$ cat src/rtl/lc3_pkg.sv
// Shared types and helpers for the multi-cycle LC-3 core.
package lc3_pkg;

    typedef enum logic [3:0] {
        OP_BR   = 4'b0000,
        OP_ADD  = 4'b0001,
        OP_LD   = 4'b0010,
        OP_ST   = 4'b0011,
        OP_JSR  = 4'b0100,
        OP_AND  = 4'b0101,
        OP_LDR  = 4'b0110,
        OP_STR  = 4'b0111,
        OP_RTI  = 4'b1000,
        OP_NOT  = 4'b1001,
        OP_LDI  = 4'b1010,
        OP_STI  = 4'b1011,
        OP_JMP  = 4'b1100,
        OP_RES  = 4'b1101,
        OP_LEA  = 4'b1110,
        OP_TRAP = 4'b1111
    } opcode_e;

    typedef enum logic [2:0] {
        S_FETCH,
        S_DECODE,
        S_EXEC,
        S_IND,
        S_MEM,
        S_HALT
    } state_e;

    localparam logic [7:0] TRAP_HALT = 8'h25;

    // Sign-extend the low w bits of v; the upper bits of v are ignored.
    function automatic logic [15:0] sext(input logic [15:0] v, input int unsigned w);
        logic signed [15:0] t;
        t = $signed(v << (16 - w));
        return t >>> (16 - w);
    endfunction

    function automatic logic [2:0] cc_of(input logic [15:0] r);
        return {r[15], r == 16'h0000, !r[15] && (r != 16'h0000)};
    endfunction

endpackage

$ cat src/rtl/lc3_regfile.sv
// Eight 16-bit general registers: two combinational read ports, one write port.
module lc3_regfile (
    input  logic        clk,
    input  logic        rst_n,
    input  logic [2:0]  ra_addr,
    input  logic [2:0]  rb_addr,
    output logic [15:0] ra_data,
    output logic [15:0] rb_data,
    input  logic        we,
    input  logic [2:0]  waddr,
    input  logic [15:0] wdata
);
    logic [15:0] regs_q [8];
    logic [15:0] regs_d [8];

    always_comb begin
        regs_d = regs_q;
        if (we) regs_d[waddr] = wdata;
    end

    always_ff @(posedge clk or negedge rst_n) begin
        if (!rst_n) begin
            for (int i = 0; i < 8; i++) regs_q[i] <= '0;
        end else begin
            regs_q <= regs_d;
        end
    end

    assign ra_data = regs_q[ra_addr];
    assign rb_data = regs_q[rb_addr];

endmodule

$ cat src/rtl/lc3_mc_core.sv
// Multi-cycle LC-3 core (no RTI) with a req/ready memory port, TRAP, indirect modes and HALT.
module lc3_mc_core import lc3_pkg::*; #(
    parameter logic [15:0] RESET_PC     = 16'h3000,
    parameter int          ADDR_W       = 16,
    parameter bit          HALT_ON_TRAP = 1'b1
) (
    input  logic              clk,
    input  logic              reset,
    output logic              mem_req,
    output logic              mem_we,
    output logic [ADDR_W-1:0] mem_addr,
    output logic [15:0]       mem_wdata,
    input  logic [15:0]       mem_rdata,
    input  logic              mem_ready,
    output logic              halted,
    output logic [15:0]       pc,
    output logic [2:0]        cc
);
    state_e      state_q, state_d;
    logic [15:0] pc_q, pc_d, ir_q, ir_d, ea_q, ea_d;
    logic [2:0]  cc_q, cc_d;

    opcode_e     op;
    logic        is_store, access, accept, br_taken;
    logic [15:0] ra_data, rb_data, op2, pc_rel9, addr16, alu_res;
    logic [2:0]  rb_addr;
    logic        rf_we;
    logic [2:0]  rf_waddr;
    logic [15:0] rf_wdata;

    assign op       = opcode_e'(ir_q[15:12]);
    assign is_store = (op == OP_ST) || (op == OP_STR) || (op == OP_STI);
    assign access   = (state_q == S_FETCH) || (state_q == S_IND) || (state_q == S_MEM);
    assign accept   = access && mem_ready;
    assign rb_addr  = is_store ? ir_q[11:9] : ir_q[2:0];
    assign op2      = ir_q[5] ? sext(ir_q, 5) : rb_data;
    assign pc_rel9  = pc_q + sext(ir_q, 9);
    assign br_taken = |(ir_q[11:9] & cc_q);
    assign addr16   = (state_q == S_FETCH) ? pc_q : ea_q;

    lc3_regfile u_rf (
        .clk     (clk),
        .rst_n   (reset),
        .ra_addr (ir_q[8:6]),
        .rb_addr (rb_addr),
        .ra_data (ra_data),
        .rb_data (rb_data),
        .we      (rf_we),
        .waddr   (rf_waddr),
        .wdata   (rf_wdata)
    );

    always_ff @(posedge clk or negedge reset) begin
        if (!reset) begin
            state_q <= S_FETCH;
            pc_q    <= RESET_PC;
            ir_q    <= '0;
            ea_q    <= '0;
            cc_q    <= 3'b010;
        end else begin
            state_q <= state_d;
            pc_q    <= pc_d;
            ir_q    <= ir_d;
            ea_q    <= ea_d;
            cc_q    <= cc_d;
        end
    end

    always_comb begin
        state_d = state_q;
        case (state_q)
            S_FETCH:  if (accept) state_d = S_DECODE;
            S_DECODE: state_d = S_EXEC;
            S_EXEC: begin
                case (op)
                    OP_LD, OP_LDR, OP_ST, OP_STR: state_d = S_MEM;
                    OP_LDI, OP_STI:               state_d = S_IND;
                    OP_TRAP: state_d = (HALT_ON_TRAP && ir_q[7:0] == TRAP_HALT) ? S_HALT : S_IND;
                    OP_RTI, OP_RES:               state_d = S_HALT;
                    default:                      state_d = S_FETCH;
                endcase
            end
            S_IND:    if (accept) state_d = (op == OP_TRAP) ? S_FETCH : S_MEM;
            S_MEM:    if (accept) state_d = S_FETCH;
            default:  state_d = S_HALT;
        endcase
    end

    always_comb begin
        case (op)
            OP_ADD:  alu_res = ra_data + op2;
            OP_AND:  alu_res = ra_data & op2;
            default: alu_res = ~ra_data;
        endcase
    end

    always_comb begin
        pc_d     = pc_q;
        ir_d     = ir_q;
        ea_d     = ea_q;
        cc_d     = cc_q;
        rf_we    = 1'b0;
        rf_waddr = ir_q[11:9];
        rf_wdata = alu_res;
        case (state_q)
            S_FETCH:  if (accept) ir_d = mem_rdata;
            S_DECODE: pc_d = pc_q + 16'd1;
            S_EXEC: begin
                case (op)
                    OP_ADD, OP_AND, OP_NOT: begin
                        rf_we = 1'b1;
                        cc_d  = cc_of(alu_res);
                    end
                    OP_BR:  if (br_taken) pc_d = pc_rel9;
                    OP_JMP: pc_d = ra_data;
                    // Target comes from the read port before R7 is overwritten at this edge.
                    OP_JSR: begin
                        rf_we    = 1'b1;
                        rf_waddr = 3'd7;
                        rf_wdata = pc_q;
                        pc_d     = ir_q[11] ? pc_q + sext(ir_q, 11) : ra_data;
                    end
                    OP_LEA: begin
                        rf_we    = 1'b1;
                        rf_wdata = pc_rel9;
                    end
                    OP_LD, OP_ST, OP_LDI, OP_STI: ea_d = pc_rel9;
                    OP_LDR, OP_STR:               ea_d = ra_data + sext(ir_q, 6);
                    OP_TRAP:                      ea_d = {8'h00, ir_q[7:0]};
                    default: ;
                endcase
            end
            S_IND: begin
                if (accept) begin
                    if (op == OP_TRAP) begin
                        rf_we    = 1'b1;
                        rf_waddr = 3'd7;
                        rf_wdata = pc_q;
                        pc_d     = mem_rdata;
                    end else begin
                        ea_d = mem_rdata;
                    end
                end
            end
            S_MEM: begin
                if (accept && !is_store) begin
                    rf_we    = 1'b1;
                    rf_wdata = mem_rdata;
                    cc_d     = cc_of(mem_rdata);
                end
            end
            default: ;
        endcase
    end

    // Bus outputs are gated by reset so an in-flight request vanishes the moment reset asserts.
    always_comb begin
        mem_req   = reset && access;
        mem_we    = mem_req && (state_q == S_MEM) && is_store;
        mem_addr  = mem_req ? addr16[ADDR_W-1:0] : '0;
        mem_wdata = mem_we ? rb_data : '0;
        halted    = (state_q == S_HALT);
        pc        = pc_q;
        cc        = cc_q;
    end

endmodule

$ cat config.mk
export PLATFORM = ihp-sg13g2
export DESIGN_NAME = lc3_mc_core
export DESIGN_NICKNAME = d
export VERILOG_FILES = /design/src/rtl/lc3_pkg.sv /design/src/rtl/lc3_regfile.sv /design/src/rtl/lc3_mc_core.sv
export SDC_FILE = /design/constraint.sdc
export NUM_CORES = 1
export LEC_CHECK = 0
export BUFFER_PORTS_ARGS = -buffer_cell sg13g2_buf_2
export CAP_MARGIN = 40
export CELL_PAD_IN_SITES_DETAIL_PLACEMENT = 0
export CELL_PAD_IN_SITES_GLOBAL_PLACEMENT = 1
export CORE_ASPECT_RATIO = 2
export CORE_MARGIN = 24
export CORE_UTILIZATION = 50
export DETAILED_ROUTE_END_ITERATION = 10
export PLACE_DENSITY = 0.91
export SKIP_CTS_REPAIR_TIMING = 1
export SYNTH_ARGS = -nofsm -noshare
export SYNTH_HDL_FRONTEND = slang
export SYNTH_SLANG_ARGS = --single-unit
$ cat constraint.sdc
create_clock -name clk -period 3.16 [get_ports clk]
set_input_delay 0.316 -clock clk [delete_from_list [all_inputs] [get_ports clk]]
set_output_delay 0.316 -clock clk [all_outputs]
set_load 0.02 [all_outputs]
# Word level (Yosys, flattened, before mapping)
# Cells that the tools add are included.
# totals
ff_bits	182
latch_bits	0
mem_bits_rw	0
romBits	0
input_bits	19
out_inout_bits	54
word_cells	145
memories	0
# op_classes
add_sub_neg	5
n_mul	0
div	0
order_cmp	4
n_eq_ne	31
shifts	0
muxes	49
bitwise_logic	6
n_reduce_logical	37
# ops
op	n
2-to-1 mux 16 bit	18
case mux 16 bit (3 select lines)	4
bitwise mux 128 bit	1
binary-select mux 16 bit (select 3 bit)	2
case mux 16 bit (2 select lines)	3
adder 16 bit	4
demux 16 bit (select 3 bit)	1
2-to-1 mux 3 bit	11
== test 4 bit, second input constant	8
zero test 16 bit	2
nonzero test 16 bit	2
adder 16 x 1 -> 16 bit, second input constant	1
AND 16 bit	1
== test 4 x 3 -> 1 bit, second input constant	4
inverter 16 bit	1
case mux 3 bit (5 select lines)	1
>= comparator 4 bit, second input constant	3
inverter 3 -> 4 bit	3
case mux 3 bit (2 select lines)	2
case mux 3 bit (4 select lines)	1
!= test 2 bit, second input constant	5
== test 4 x 2 -> 1 bit, second input constant	2
== test 8 x 6 -> 1 bit, second input constant	1
logical AND 1 bit	8
25 further kinds	43

# Longest topological paths before layout
# Gate-level depths: netlist of run 1.
# depth
depth_word	15
ltp_mapped	24
ltp_nobuf	14

# Modules after synthesis
# A second synthesis of run 1 with hierarchy kept.
# unflattened
hier_cells	1648
hier_area_um2	26595.7
# by_module_without_submodules
mod	n_inst	cells_each	area_per_inst_um2	seq_area_each_um2
lc3_mc_core	1	1230	14065.5	2645.4
lc3_regfile	1	418	12530.2	6270.6

# Least setup slack after synthesis of run 1
# OpenSTA, ideal clock, no wires.
# synth_timing
kind	flip-flop to flip-flop
from	register ir_q[15]
to	register u_rf.regs_q[127] (netlist bit)
setup_ns	0.129
arrival_time_ns	2.556
t_required_ns	3.031
path_slack_ns	0.475
path_stages_with_launch	22
path_buffers	7
synth_period_minus_slack_ns	2.685
path_cell_list	dfrbpq_1 > buf_4 > and2_1 > buf_8 > o21ai_1 > buf_2 > and2_1 > buf_1 > mux4_1 > mux2_1 > nor4_1 > and2_1 > nand4_1 > nand3_1 > buf_2 > a22oi_1 > mux2_1 > nand4_1 > buf_2 > a221oi_1 > buf_4 > a21oi_1
# synth_between
elab_chain_len	15
word_cells_on_any_way	44
cone_classes	add/sub (1); order compare (2); eq/ne (9); mux (23); bitwise (3); reduce/logical (6)
# synth_rtl
element	line_no	rtl
start: declaration	lc3_mc_core.sv:20	logic [15:0] pc_q, pc_d, ir_q, ir_d, ea_q, ea_d;
start signal: assignment	lc3_mc_core.sv:63	ir_q <= ir_d;
== test 4 x 2 -> 1 bit or == test 4 x 3 -> 1 bit (tied branches)	lc3_mc_core.sv:32	assign is_store = (op == OP_ST) || (op == OP_STR) || (op == OP_STI);
logical OR 1 bit (2 in a row)	lc3_mc_core.sv:32	
2-to-1 mux 3 bit	lc3_mc_core.sv:35	assign rb_addr = is_store ? ir_q[11:9] : ir_q[2:0];
inverter 3 -> 4 bit (implied by the code)	lc3_regfile.sv:30	assign rb_data = regs_q[rb_addr];
binary-select mux 16 bit (select 3 bit)	lc3_regfile.sv:30	
2-to-1 mux 16 bit (implied by the code) (2 in a row)	lc3_regfile.sv:30	
2-to-1 mux 16 bit	lc3_mc_core.sv:36	assign op2 = ir_q[5] ? sext(ir_q, 5) : rb_data;
adder 16 bit or AND 16 bit (tied branches)	lc3_mc_core.sv:91, lc3_mc_core.sv:92	
case mux 16 bit (2 select lines)	lc3_mc_core.sv:90	case (op)
2-to-1 mux 16 bit	lc3_mc_core.sv:135	if (op == OP_TRAP) begin
2-to-1 mux 16 bit	lc3_mc_core.sv:134	if (accept) begin
case mux 16 bit (3 select lines)	lc3_mc_core.sv:105	case (state_q)
bitwise mux 128 bit	lc3_regfile.sv:18	if (we) regs_d[waddr] = wdata;
end signal: assignment	lc3_regfile.sv:25	regs_q <= regs_d;
end: declaration	lc3_regfile.sv:13	logic [15:0] regs_q [8];
# Parallel ways exist; a longest one is shown, timed or not. The select of a mux whose other input is x is not followed.
# A chain may end at the register's enable or synchronous reset.

# Worst setup path after layout of run 1
# layout_timing
from	register ir_q[10]
to	register u_rf.regs_q[73] (netlist bit)
# layout_between
elab_chain_len	12
word_cells_on_any_way	25
cone_classes	add/sub (1); order compare (2); mux (18); bitwise (3); reduce/logical (1)
# layout_rtl
element	line_no
2-to-1 mux 3 bit	lc3_mc_core.sv:35
inverter 3 -> 4 bit (implied by the code)	lc3_regfile.sv:30
binary-select mux 16 bit (select 3 bit)	lc3_regfile.sv:30
2-to-1 mux 16 bit (implied by the code) (2 in a row)	lc3_regfile.sv:30
2-to-1 mux 16 bit	lc3_mc_core.sv:36
adder 16 bit or AND 16 bit (tied branches)	lc3_mc_core.sv:91, lc3_mc_core.sv:92
case mux 16 bit (2 select lines)	lc3_mc_core.sv:90
2-to-1 mux 16 bit	lc3_mc_core.sv:135
2-to-1 mux 16 bit	lc3_mc_core.sv:134
case mux 16 bit (3 select lines)	lc3_mc_core.sv:105
bitwise mux 128 bit *	lc3_regfile.sv:18
# Every way passes the cells marked *; elsewhere a longest branch is shown, timed or not. The select of a mux whose other input is x is not followed.

==> results of run 1 <==
state kept, by name, indices dropped and copies added, names as in the netlist:
name,cells
cc,3
pc,16
ea_q,16
u_rf.regs_q,128
state_q,3
ir_q,16
worst paths after layout:
check	cells after the start	end
min in group asynchronous	2	u_rf.regs_q[16]
max in group asynchronous	7	u_rf.regs_q[110]
min reg2reg	2	ea_q[6]
max	21	u_rf.regs_q[73]
max reg2reg	21	u_rf.regs_q[73]
min	2	ir_q[7]
area by class of cell:
type	instances	area [µm²]
fillers	3182	24900
multi-input cells	1679	18500
flip-flops and latches	182	8930
repair buffers	571	5040
clock buffers	49	2220
inverters	46	258
clock inverters	10	54.4
metal layers:
layer   GRT usage  up-vias  share of wire
Metal4     0.0466       58           0.21
Metal2      0.353     9085           0.47
Metal5          0        -         0.0018
Metal3      0.149     1835           0.33
Metal1          -     8605              -
per-stage QoR:
stage / setup WS [ns] / instance area [µm²] / utilization / power, µW / std cells
final: -0.0830 / 35000 / 0.584 / 6290 / 2537
after CTS: -0.155 / 33900 / 0.565 / 6280 / 2456
after floorplan: 0.475 / 30400 / - / 3060 / 2218
after global routing: -0.226 / 35000 / 0.584 / 6390 / 2537
after global placement: 0.0734 / 31600 / 0.527 / 3110 / 2396
after detailed placement: -0.167 / 31600 / 0.527 / 3110 / 2397
cells in the mapped netlist (all sizes together), types with 46 or more instances:
cell / n
buf: 311
nand2: 261
nor2: 221
o21ai: 199
dfrbpq: 182
a21oi: 174
mux2: 121
nand2b: 87
a22oi: 81
a221oi: 75
nand3: 65
mux4: 50
and2: 49
inv: 46
report_power, final:
| part | switching, µW | total, µW | internal [µW] |
|---|---|---|---|
| Combinational | 53.8 | 70.0 | 15.9 |
| Sequential | 1.19 | 3020 | 3020 |
| Clock | 947 | 3210 | 2260 |
logic make-up (layout without fill, tap and decap cells):
group           after synthesis  in the layout  share of synthesized area
buf+inv                     357            676                      0.105
xor+xnor                     53             53                     0.0253
mux                         171            171                      0.135
compound gates              566            566                      0.192
simple gates                889            889                      0.250
flops                       182            182                      0.293
==> results.py, run 1 <==
metrics = {
    "run_status": {
        "status": "complete, but fails checks",
        "violations": "max-fanout violations, negative setup slack",
    },
    "critical_path": {
        "startpoint": "ir_q[10]",
        "crit_family": "compound AO/OA/AOI/OAI gates",
        "crit_required_ns": 3.32,
        "slowest_stage": "a221oi_1",
        "r2r_start": "ir_q[10]",
        "critPathKind": "register to register",
        "crit_path_start_kind": "register",
        "worstPathCellList": "buf_8 > buf_4 > buf_4 > nand2b_1 > nand3_1 > nand3_1 > a221oi_1 > buf_2 > buf_1 > o21ai_1 > and2_1 > buf_2 > or2_1 > a221oi_1 > a21o_1 > o21ai_1 > mux2_1 > nand4_1 > a221oi_1 > buf_4 > o21ai_1",
        "cp_max_fo": 8,
        "cp-end-kind": "register",
        "r2r_setup_slack_ns": -0.08,
        "slowest_delay_ns": 0.31,
        "crit_buf_inv": 7,
        "arrival_ns": 3.41,
    },
    "floorplanning": {
        "start_util": 0.508,
        "dieArea_um2": 88300,
        "pin_count": 73,
        "core_um2": 59900,
        "die_h_um": 397,
        "die_w_um": 222,
        "taps": 0,
        "rows": 91,
    },
    "yosys": {
        "yosysTopAreaCellShare": 0.293,
        "ys.flop_type": "dfrbpq_1",
        "yosys_register_bits": 182,
        "yosysSeqAreaShare": 0.293,
        "avgSynthCellArea_um2": 13.7,
        "synth_area_leaders": "dfrbpq_1 29%, mux2_1 7.2%, mux4_1 6.3%",
        "syn_inst": 2218,
        "ys_warn_count": 1,
        "ys_types": 39,
        "netlist_area_um2": 30400,
        "yosysTopAreaCell": "dfrbpq_1",
        "synth.net_count": 2237,
    },
    "timing": {
        "timing.final.ws_setup_ns": -0.0830,
        "tns_ns": -0.744,
        "finalCriticalPeriod_ns": 3.24,
        "finalSetupViolCount": 17,
        "fmax_mhz": 308,
        "finalCritPeriodShare": 1.03,
        "slew_viol_final": 0,
        "whs_ns": 0.262,
        "finClkSkew_ns": 0.0114,
        "max_slew_margin": 0.727,
        "rsz0062_at_grt": "yes",
        "worstMarginPinSlew_ns": 0.685,
        "hold_violations": 0,
        "drv_fanout": 1,
    },
    "routing": {
        "detail-route-antenna-nets": 0,
        "routed_wl_mm": 91.1,
        "dr.pass1.iters": 5,
        "wl_metal3_mm": 29.7,
        "metal2_length_mm": 42.5,
        "wl_per_cell_um": 35.9,
        "wl_metal4_mm": 18.8,
        "num_vias": 19583,
        "routed_via_density": 7.72,
        "drt-initial-drc-count": 2365,
        "drc": 0,
    },
    "hold_path": {
        "hold_start": "mem_rdata[7]",
        "hold_path.class": "input port to register",
    },
    "grt": {
        "grt_max_degree": 17,
        "antenna_found_initial": 0,
        "grtUsageTotal": 0.131,
        "gr-total-overflow": 0,
        "grt_pass1_vias": 17007,
        "grt_first_pass_wirelength_mm": 130,
    },
    "clock_network": {
        "clkLatencyLatePin_ns": 0.30,
        "cts_tree": "built",
        "cts.sinks": 182,
        "h-tree-depth": 5,
        "clockRootBuffer": "buf_16",
        "cts_buffers": 49,
        "cts.clk_slew.worst_paths_ns": 0.02,
        "cts_buffer_depth": 3,
    },
    "final_layout": {
        "most-common-layout-cells": "400 x buf_1, 253 x nand2_1, 219 x nor2_1, 199 x o21ai_1, 172 x dfrbpq_1",
        "num-nets-final": 2548,
        "syn_to_final_growth_pct": 15.0,
        "drive_gt1_frac": 0.111,
        "num_antenna_cells": 0,
        "final_common_cell": "buf_1",
    },
    "placement": {
        "portBuffers": 72,
        "hpwl_mm": 73.0,
        "place_congestion": 0.633,
    },
    "run": {
        "drv_cap": 0,
    },
    "pwr": {
        "power_leakage_uw": 1.80,
        "ir_drop_v": 0.00405,
        "cellPowerDensity_nw_per_um2": 180,
    },
}
Note: power is estimated with default switching activity, not from simulation.
==> run 2: changes to the inputs <==
Settings changed: GPL_TIMING_DRIVEN from default to 0.
==> run 2 against run 1 <==
The run still ends with max-fanout violations, negative setup slack unresolved. Register-to-register slack worse by 0.53 ns. Clock skew up 0.0047 ns. Final area up 8.2%. Worst setup slack worse by 0.53 ns. Core utilization up 4.8 points. Flip-flop and latch count unchanged. Sequential share of layout area down 2.0 points. Worst hold slack better by 0.027 ns. Fmax down 14%. First-iteration DRC count up 31%. Die area unchanged.
==> results.py, run 2 (synthesis results as in run 1) <==
metrics = {
    "run_status": {
        "status": "complete, but fails checks",
        "violations": "max-fanout violations, negative setup slack",
    },
    "timing": {
        "timing.final.ws_setup_ns": -0.613,
        "finClkSkew_ns": 0.0161,
        "rsz0062_at_grt": "yes",
        "finalCriticalPeriod_ns": 3.77,
        "finalSetupViolCount": 75,
        "finalCritPeriodShare": 1.19,
        "slew_viol_final": 0,
        "tns_ns": -18.29,
        "worstMarginPinSlew_ns": 0.453,
        "hold_violations": 0,
        "max_slew_margin": 0.819,
        "fmax_mhz": 265,
        "drv_fanout": 1,
    },
    "pwr": {
        "power_leakage_uw": 1.69,
        "ir_drop_v": 0.00608,
        "cellPowerDensity_nw_per_um2": 167,
    },
    "grt": {
        "grt_max_degree": 17,
        "antenna_found_initial": 0,
        "gr-total-overflow": 0,
        "grtUsageTotal": 0.166,
        "grt_pass1_vias": 18214,
        "grt_first_pass_wirelength_mm": 155,
    },
    "clock_network": {
        "clkLatencyLatePin_ns": 0.31,
        "cts_buffer_depth": 3,
        "h-tree-depth": 5,
        "cts_buffers": 49,
        "clockRootBuffer": "buf_16",
        "cts.clk_slew.worst_paths_ns": 0.02,
        "cts_tree": "built",
        "cts.sinks": 182,
    },
    "final_layout": {
        "most-common-layout-cells": "420 x buf_1, 251 x nand2_1, 208 x nor2_1, 199 x o21ai_1, 178 x dfrbpq_1",
        "final_common_cell": "buf_1",
        "largest_register": "u_rf.regs_q",
        "num_antenna_cells": 0,
        "largest_reg_flops": 128,
        "num-nets-final": 2669,
        "syn_to_final_growth_pct": 24.4,
        "drive_gt1_frac": 0.159,
        "fin_cells": 2658,
    },
    "critical_path": {
        "cp-end-kind": "register",
        "crit_family": "buffers and inverters",
        "critPathKind": "register to register",
        "crit_path_start_kind": "register",
        "slowest_delay_ns": 0.38,
        "crit_required_ns": 3.32,
        "arrival_ns": 3.93,
        "crit_top_cell": "buf_16",
        "slowest_stage": "a221oi_1",
        "cp_max_fo": 8,
        "crit_buf_inv": 13,
    },
    "run": {
        "drv_cap": 0,
    },
    "floorplanning": {
        "core_um2": 59900,
        "taps": 0,
        "start_util": 0.508,
        "die_h_um": 397,
        "die_w_um": 222,
        "pin_count": 73,
        "dieArea_um2": 88300,
        "rows": 91,
    },
    "routing": {
        "num_vias": 21345,
        "detail-route-antenna-nets": 0,
        "wl_per_cell_um": 44.7,
        "routed_via_density": 8.03,
        "drc": 0,
        "dr.pass1.iters": 5,
        "drt-initial-drc-count": 3097,
        "routed_wl_mm": 119,
    },
    "placement": {
        "portBuffers": 56,
        "placed_cells": 2469,
        "place_congestion": 0.613,
        "post-place-ws_ns": -1.51,
        "hpwl_mm": 94.8,
    },
    "hold_path": {
        "hold_path.class": "register to register",
    },
}
## run 2: changes by cell type in the layout (fill, tap and decap cells not counted), moves of 11 or more
cell,before,now
buf_1,400,420
buf_16,53,80
a21oi_2,19,34
buf_8,23,51
nor2_2,2,13
buf_2,124,138
buf_4,20,52
a21oi_1,155,140
nor2_1,219,208
## run 2: worst paths after layout
kind                          from               end  slack (ns)  depth (start not counted)
max                        ir_q[9]   u_rf.regs_q[95]       -0.61                         27
min                        ea_q[8]           ea_q[8]        0.29                          2
max reg2reg                ir_q[9]   u_rf.regs_q[95]       -0.61                         27
min reg2reg                ea_q[8]           ea_q[8]        0.29                          2
max in group asynchronous    reset  u_rf.regs_q[104]        1.74                          5
min in group asynchronous    reset             pc[4]        0.79                          3
## run 2: layout make-up
| class | count | area [µm²] |
|---|---|---|
| sequential | 182 | 8920 |
| buffer | 291 | 3330 |
| timing repair buffer | 401 | 4340 |
| inverter | 46 | 278 |
| multi-input combinational | 1679 | 18700 |
| clock buffer | 49 | 2220 |
| fill | 3019 | 22100 |
| clock inverter | 10 | 54.4 |
## run 2: tightest hold or removal path, cell delays in order, from the launching register on
cell      delay [ns]
dfrbpq_1        0.17
nand2b_1        0.04
o21ai_1         0.04
## run 2: power breakdown
part	internal (µW)	switching [µW]
combinational	13.7	57.6
sequential	3020	1.30
clock	2260	966
total	5290	1030
## run 2: layer usage
| metal | track usage | up-vias | wire length [µm] |
|---|---|---|---|
| Metal3 | 0.167 | 2427 | 34600 |
| Metal1 | - | 8853 | - |
| Metal5 | 0 | - | 420 |
| Metal2 | 0.402 | 9910 | 47500 |
| Metal4 | 0.132 | 155 | 36300 |
## run 2: per-stage QoR
stage / area (µm²) / power, µW / hold slack [ns] / util
floorplan: 30400 / 3060 / 0.268 / -
global placement: 30900 / 3110 / 0.278 / 0.516
detailed placement: 32300 / 3110 / 0.281 / 0.540
CTS: 34600 / 6280 / 0.247 / 0.578
global route: 37800 / 6390 / 0.244 / 0.631
finish: 37800 / 6310 / 0.289 / 0.631
==> run 3: changes to the inputs <==
Settings changed: MAX_ROUTING_LAYER from default to Metal4.
==> run 3 against run 2 <==
The flow still finishes with violations (max-fanout violations, negative setup slack). Critical path depth decreased by 4. Core utilization decreased by 0.088 points. Register-to-register slack got worse by 0.10 ns. Count of clock-buffer cells in the layout unchanged. Final area decreased by 0.14%. Flip-flop and latch count unchanged. Worst hold slack improved by 0.0039 ns. Largest cell class unchanged. Largest power group unchanged. Highest routed layer is now Metal4.
==> results.py, run 3 (synthesis results as in run 1) <==
metrics = {
    "run_status": {
        "status": "complete, but fails checks",
        "violations": "max-fanout violations, negative setup slack",
    },
    "floorplanning": {
        "taps": 0,
        "die_h_um": 397,
        "die_w_um": 222,
        "start_util": 0.508,
        "core_um2": 59900,
        "pin_count": 73,
        "rows": 91,
        "dieArea_um2": 88300,
    },
    "timing": {
        "slew_viol_final": 0,
        "tns_ns": -19.60,
        "rsz0062_at_grt": "yes",
        "finalCritPeriodShare": 1.23,
        "finClkSkew_ns": 0.0135,
        "finalCriticalPeriod_ns": 3.88,
        "fmax_mhz": 258,
        "timing.final.ws_setup_ns": -0.716,
        "finalSetupViolCount": 87,
        "worstMarginPinSlew_ns": 0.671,
        "hold_violations": 0,
        "max_slew_margin": 0.732,
        "drv_fanout": 1,
    },
    "routing": {
        "routed_via_density": 8.15,
        "detail-route-antenna-nets": 0,
        "dr.pass1.iters": 6,
        "num_vias": 21684,
        "drc": 0,
        "wl_per_cell_um": 45.8,
        "routed_wl_mm": 122,
        "drt-initial-drc-count": 3176,
    },
    "clock_network": {
        "clockRootBuffer": "buf_16",
        "cts_buffers": 49,
        "cts.sinks": 182,
        "clkLatencyLatePin_ns": 0.31,
        "cts_tree": "built",
        "h-tree-depth": 5,
        "cts.clk_slew.worst_paths_ns": 0.02,
        "cts_buffer_depth": 3,
    },
    "hold_path": {
        "hold_depth": 2,
        "hold_start": "ea_q[8]",
        "min_to": "ea_q[8]",
        "hold_path.class": "register to register",
    },
    "final_layout": {
        "fin_cells": 2659,
        "syn_to_final_growth_pct": 24.2,
        "num-nets-final": 2670,
        "final_common_cell": "buf_1",
        "final_util": 0.631,
        "most-common-layout-cells": "421 x buf_1, 251 x nand2_1, 204 x nor2_1, 199 x o21ai_1, 179 x dfrbpq_1",
        "num_antenna_cells": 0,
        "drive_gt1_frac": 0.160,
        "largest_register": "u_rf.regs_q",
        "largest_reg_flops": 128,
    },
    "pwr": {
        "switchingPower_uw": 1030,
        "ir_drop_v": 0.00446,
        "clockPowerShare": 0.511,
        "netSwitchingFraction": 0.162,
        "power_leakage_uw": 1.69,
        "seqPwrFrac": 0.478,
        "cellPowerDensity_nw_per_um2": 167,
        "p_total_uw": 6310,
        "internal_power_uw": 5290,
        "combPwrFrac": 0.011,
    },
    "grt": {
        "metal2_usage": 0.399,
        "grt_pass1_vias": 18307,
        "antenna_found_initial": 0,
        "grt-busiest-layer": "Metal2",
        "gr-total-overflow": 0,
        "grt_first_pass_wirelength_mm": 155,
        "grt_max_degree": 17,
        "grtUsageTotal": 0.229,
        "grt_util_metal4": 0.135,
        "use_metal3": 0.167,
    },
    "run": {
        "drv_cap": 0,
    },
    "critical_path": {
        "crit_required_ns": 3.32,
        "r2r_cells": 23,
        "r2r_setup_slack_ns": -0.72,
        "crit_path_start_kind": "register",
        "cp-end-kind": "register",
        "critPathKind": "register to register",
        "r2r-end": "cc[1]",
        "cp_max_fo": 8,
        "arrival_ns": 4.04,
        "r2r_start": "ir_q[15]",
    },
    "placement": {
        "post-place-ws_ns": -1.51,
        "portBuffers": 56,
        "hpwl_mm": 94.8,
        "place_congestion": 0.774,
        "placed_cells": 2469,
    },
}
run 3: worst max-delay path by stage:
stage / slack [ns] / cells past startpoint / endpoint / from
after CTS: -1.57 / 24 / u_rf.regs_q[95] / ir_q[6]
after detailed placement: -1.51 / 24 / u_rf.regs_q[95] / ir_q[6]
final: -0.72 / 23 / cc[1] / ir_q[15]
after global placement: -0.66 / 6 / mem_wdata[6] / reset
after floorplan: 0.48 / 21 / u_rf.regs_q[127] / ir_q[15]
after global routing: -0.81 / 22 / cc[1] / ir_q[13]
run 3: metrics by stage:
step	area (µm²)	hold WS, ns
6_report	37800	0.293
2_1_floorplan	30400	0.268
3_5_place_dp	32300	0.281
5_1_grt	37800	0.255
3_3_place_gp	30900	0.278
4_1_cts	34600	0.247
run 3: critical path, stage by stage, from the launching register on:
cell	delay (ns)
dfrbpq_1	0.17
buf_4	0.08
nand2_2	0.04
buf_8	0.07
buf_4	0.12
buf_4	0.12
buf_8	0.09
a221oi_1	0.10
nor4_2	0.25
and2_2	0.18
and4_1	0.16
a221oi_1	0.04
buf_2	0.12
buf_2	0.11
and3_1	0.09
a221oi_1	0.42
buf_2	0.22
mux2_1	0.18
nor4_2	0.17
and4_1	0.19
nand4_1	0.33
nor4_2	0.22
buf_2	0.17
a221oi_1	0.09
run 3: layer usage:
| layer | up-vias | wire length [µm] | part of all wire |
|---|---|---|---|
| Metal2 | 10021 | 49000 | 0.40 |
| Metal3 | 2807 | 36900 | 0.30 |
| Metal4 | 0 | 35900 | 0.29 |
| Metal1 | 8856 | - | - |
| Metal5 | - | 0 | 0 |
run 3: final cells by class:
cell class,count,area (µm²)
multi-input cells,1679,18700
plain buffers,294,3330
repair buffers,399,4280
flip-flops and latches,182,8920
fillers,3007,22100
inverters,46,278
clock buffers,49,2220
clock inverters,10,54.4
run 3: power by group through the flow:
stage | registers [µW] | logic (µW) | clock network (µW)
after floorplan | 3040 | 15.6 | 0
after global placement | 3050 | 55.9 | 0
after detailed placement | 3040 | 69.7 | 0
after CTS | 3020 | 70.0 | 3190
after global routing | 3020 | 76.5 | 3300
final | 3020 | 72.2 | 3220
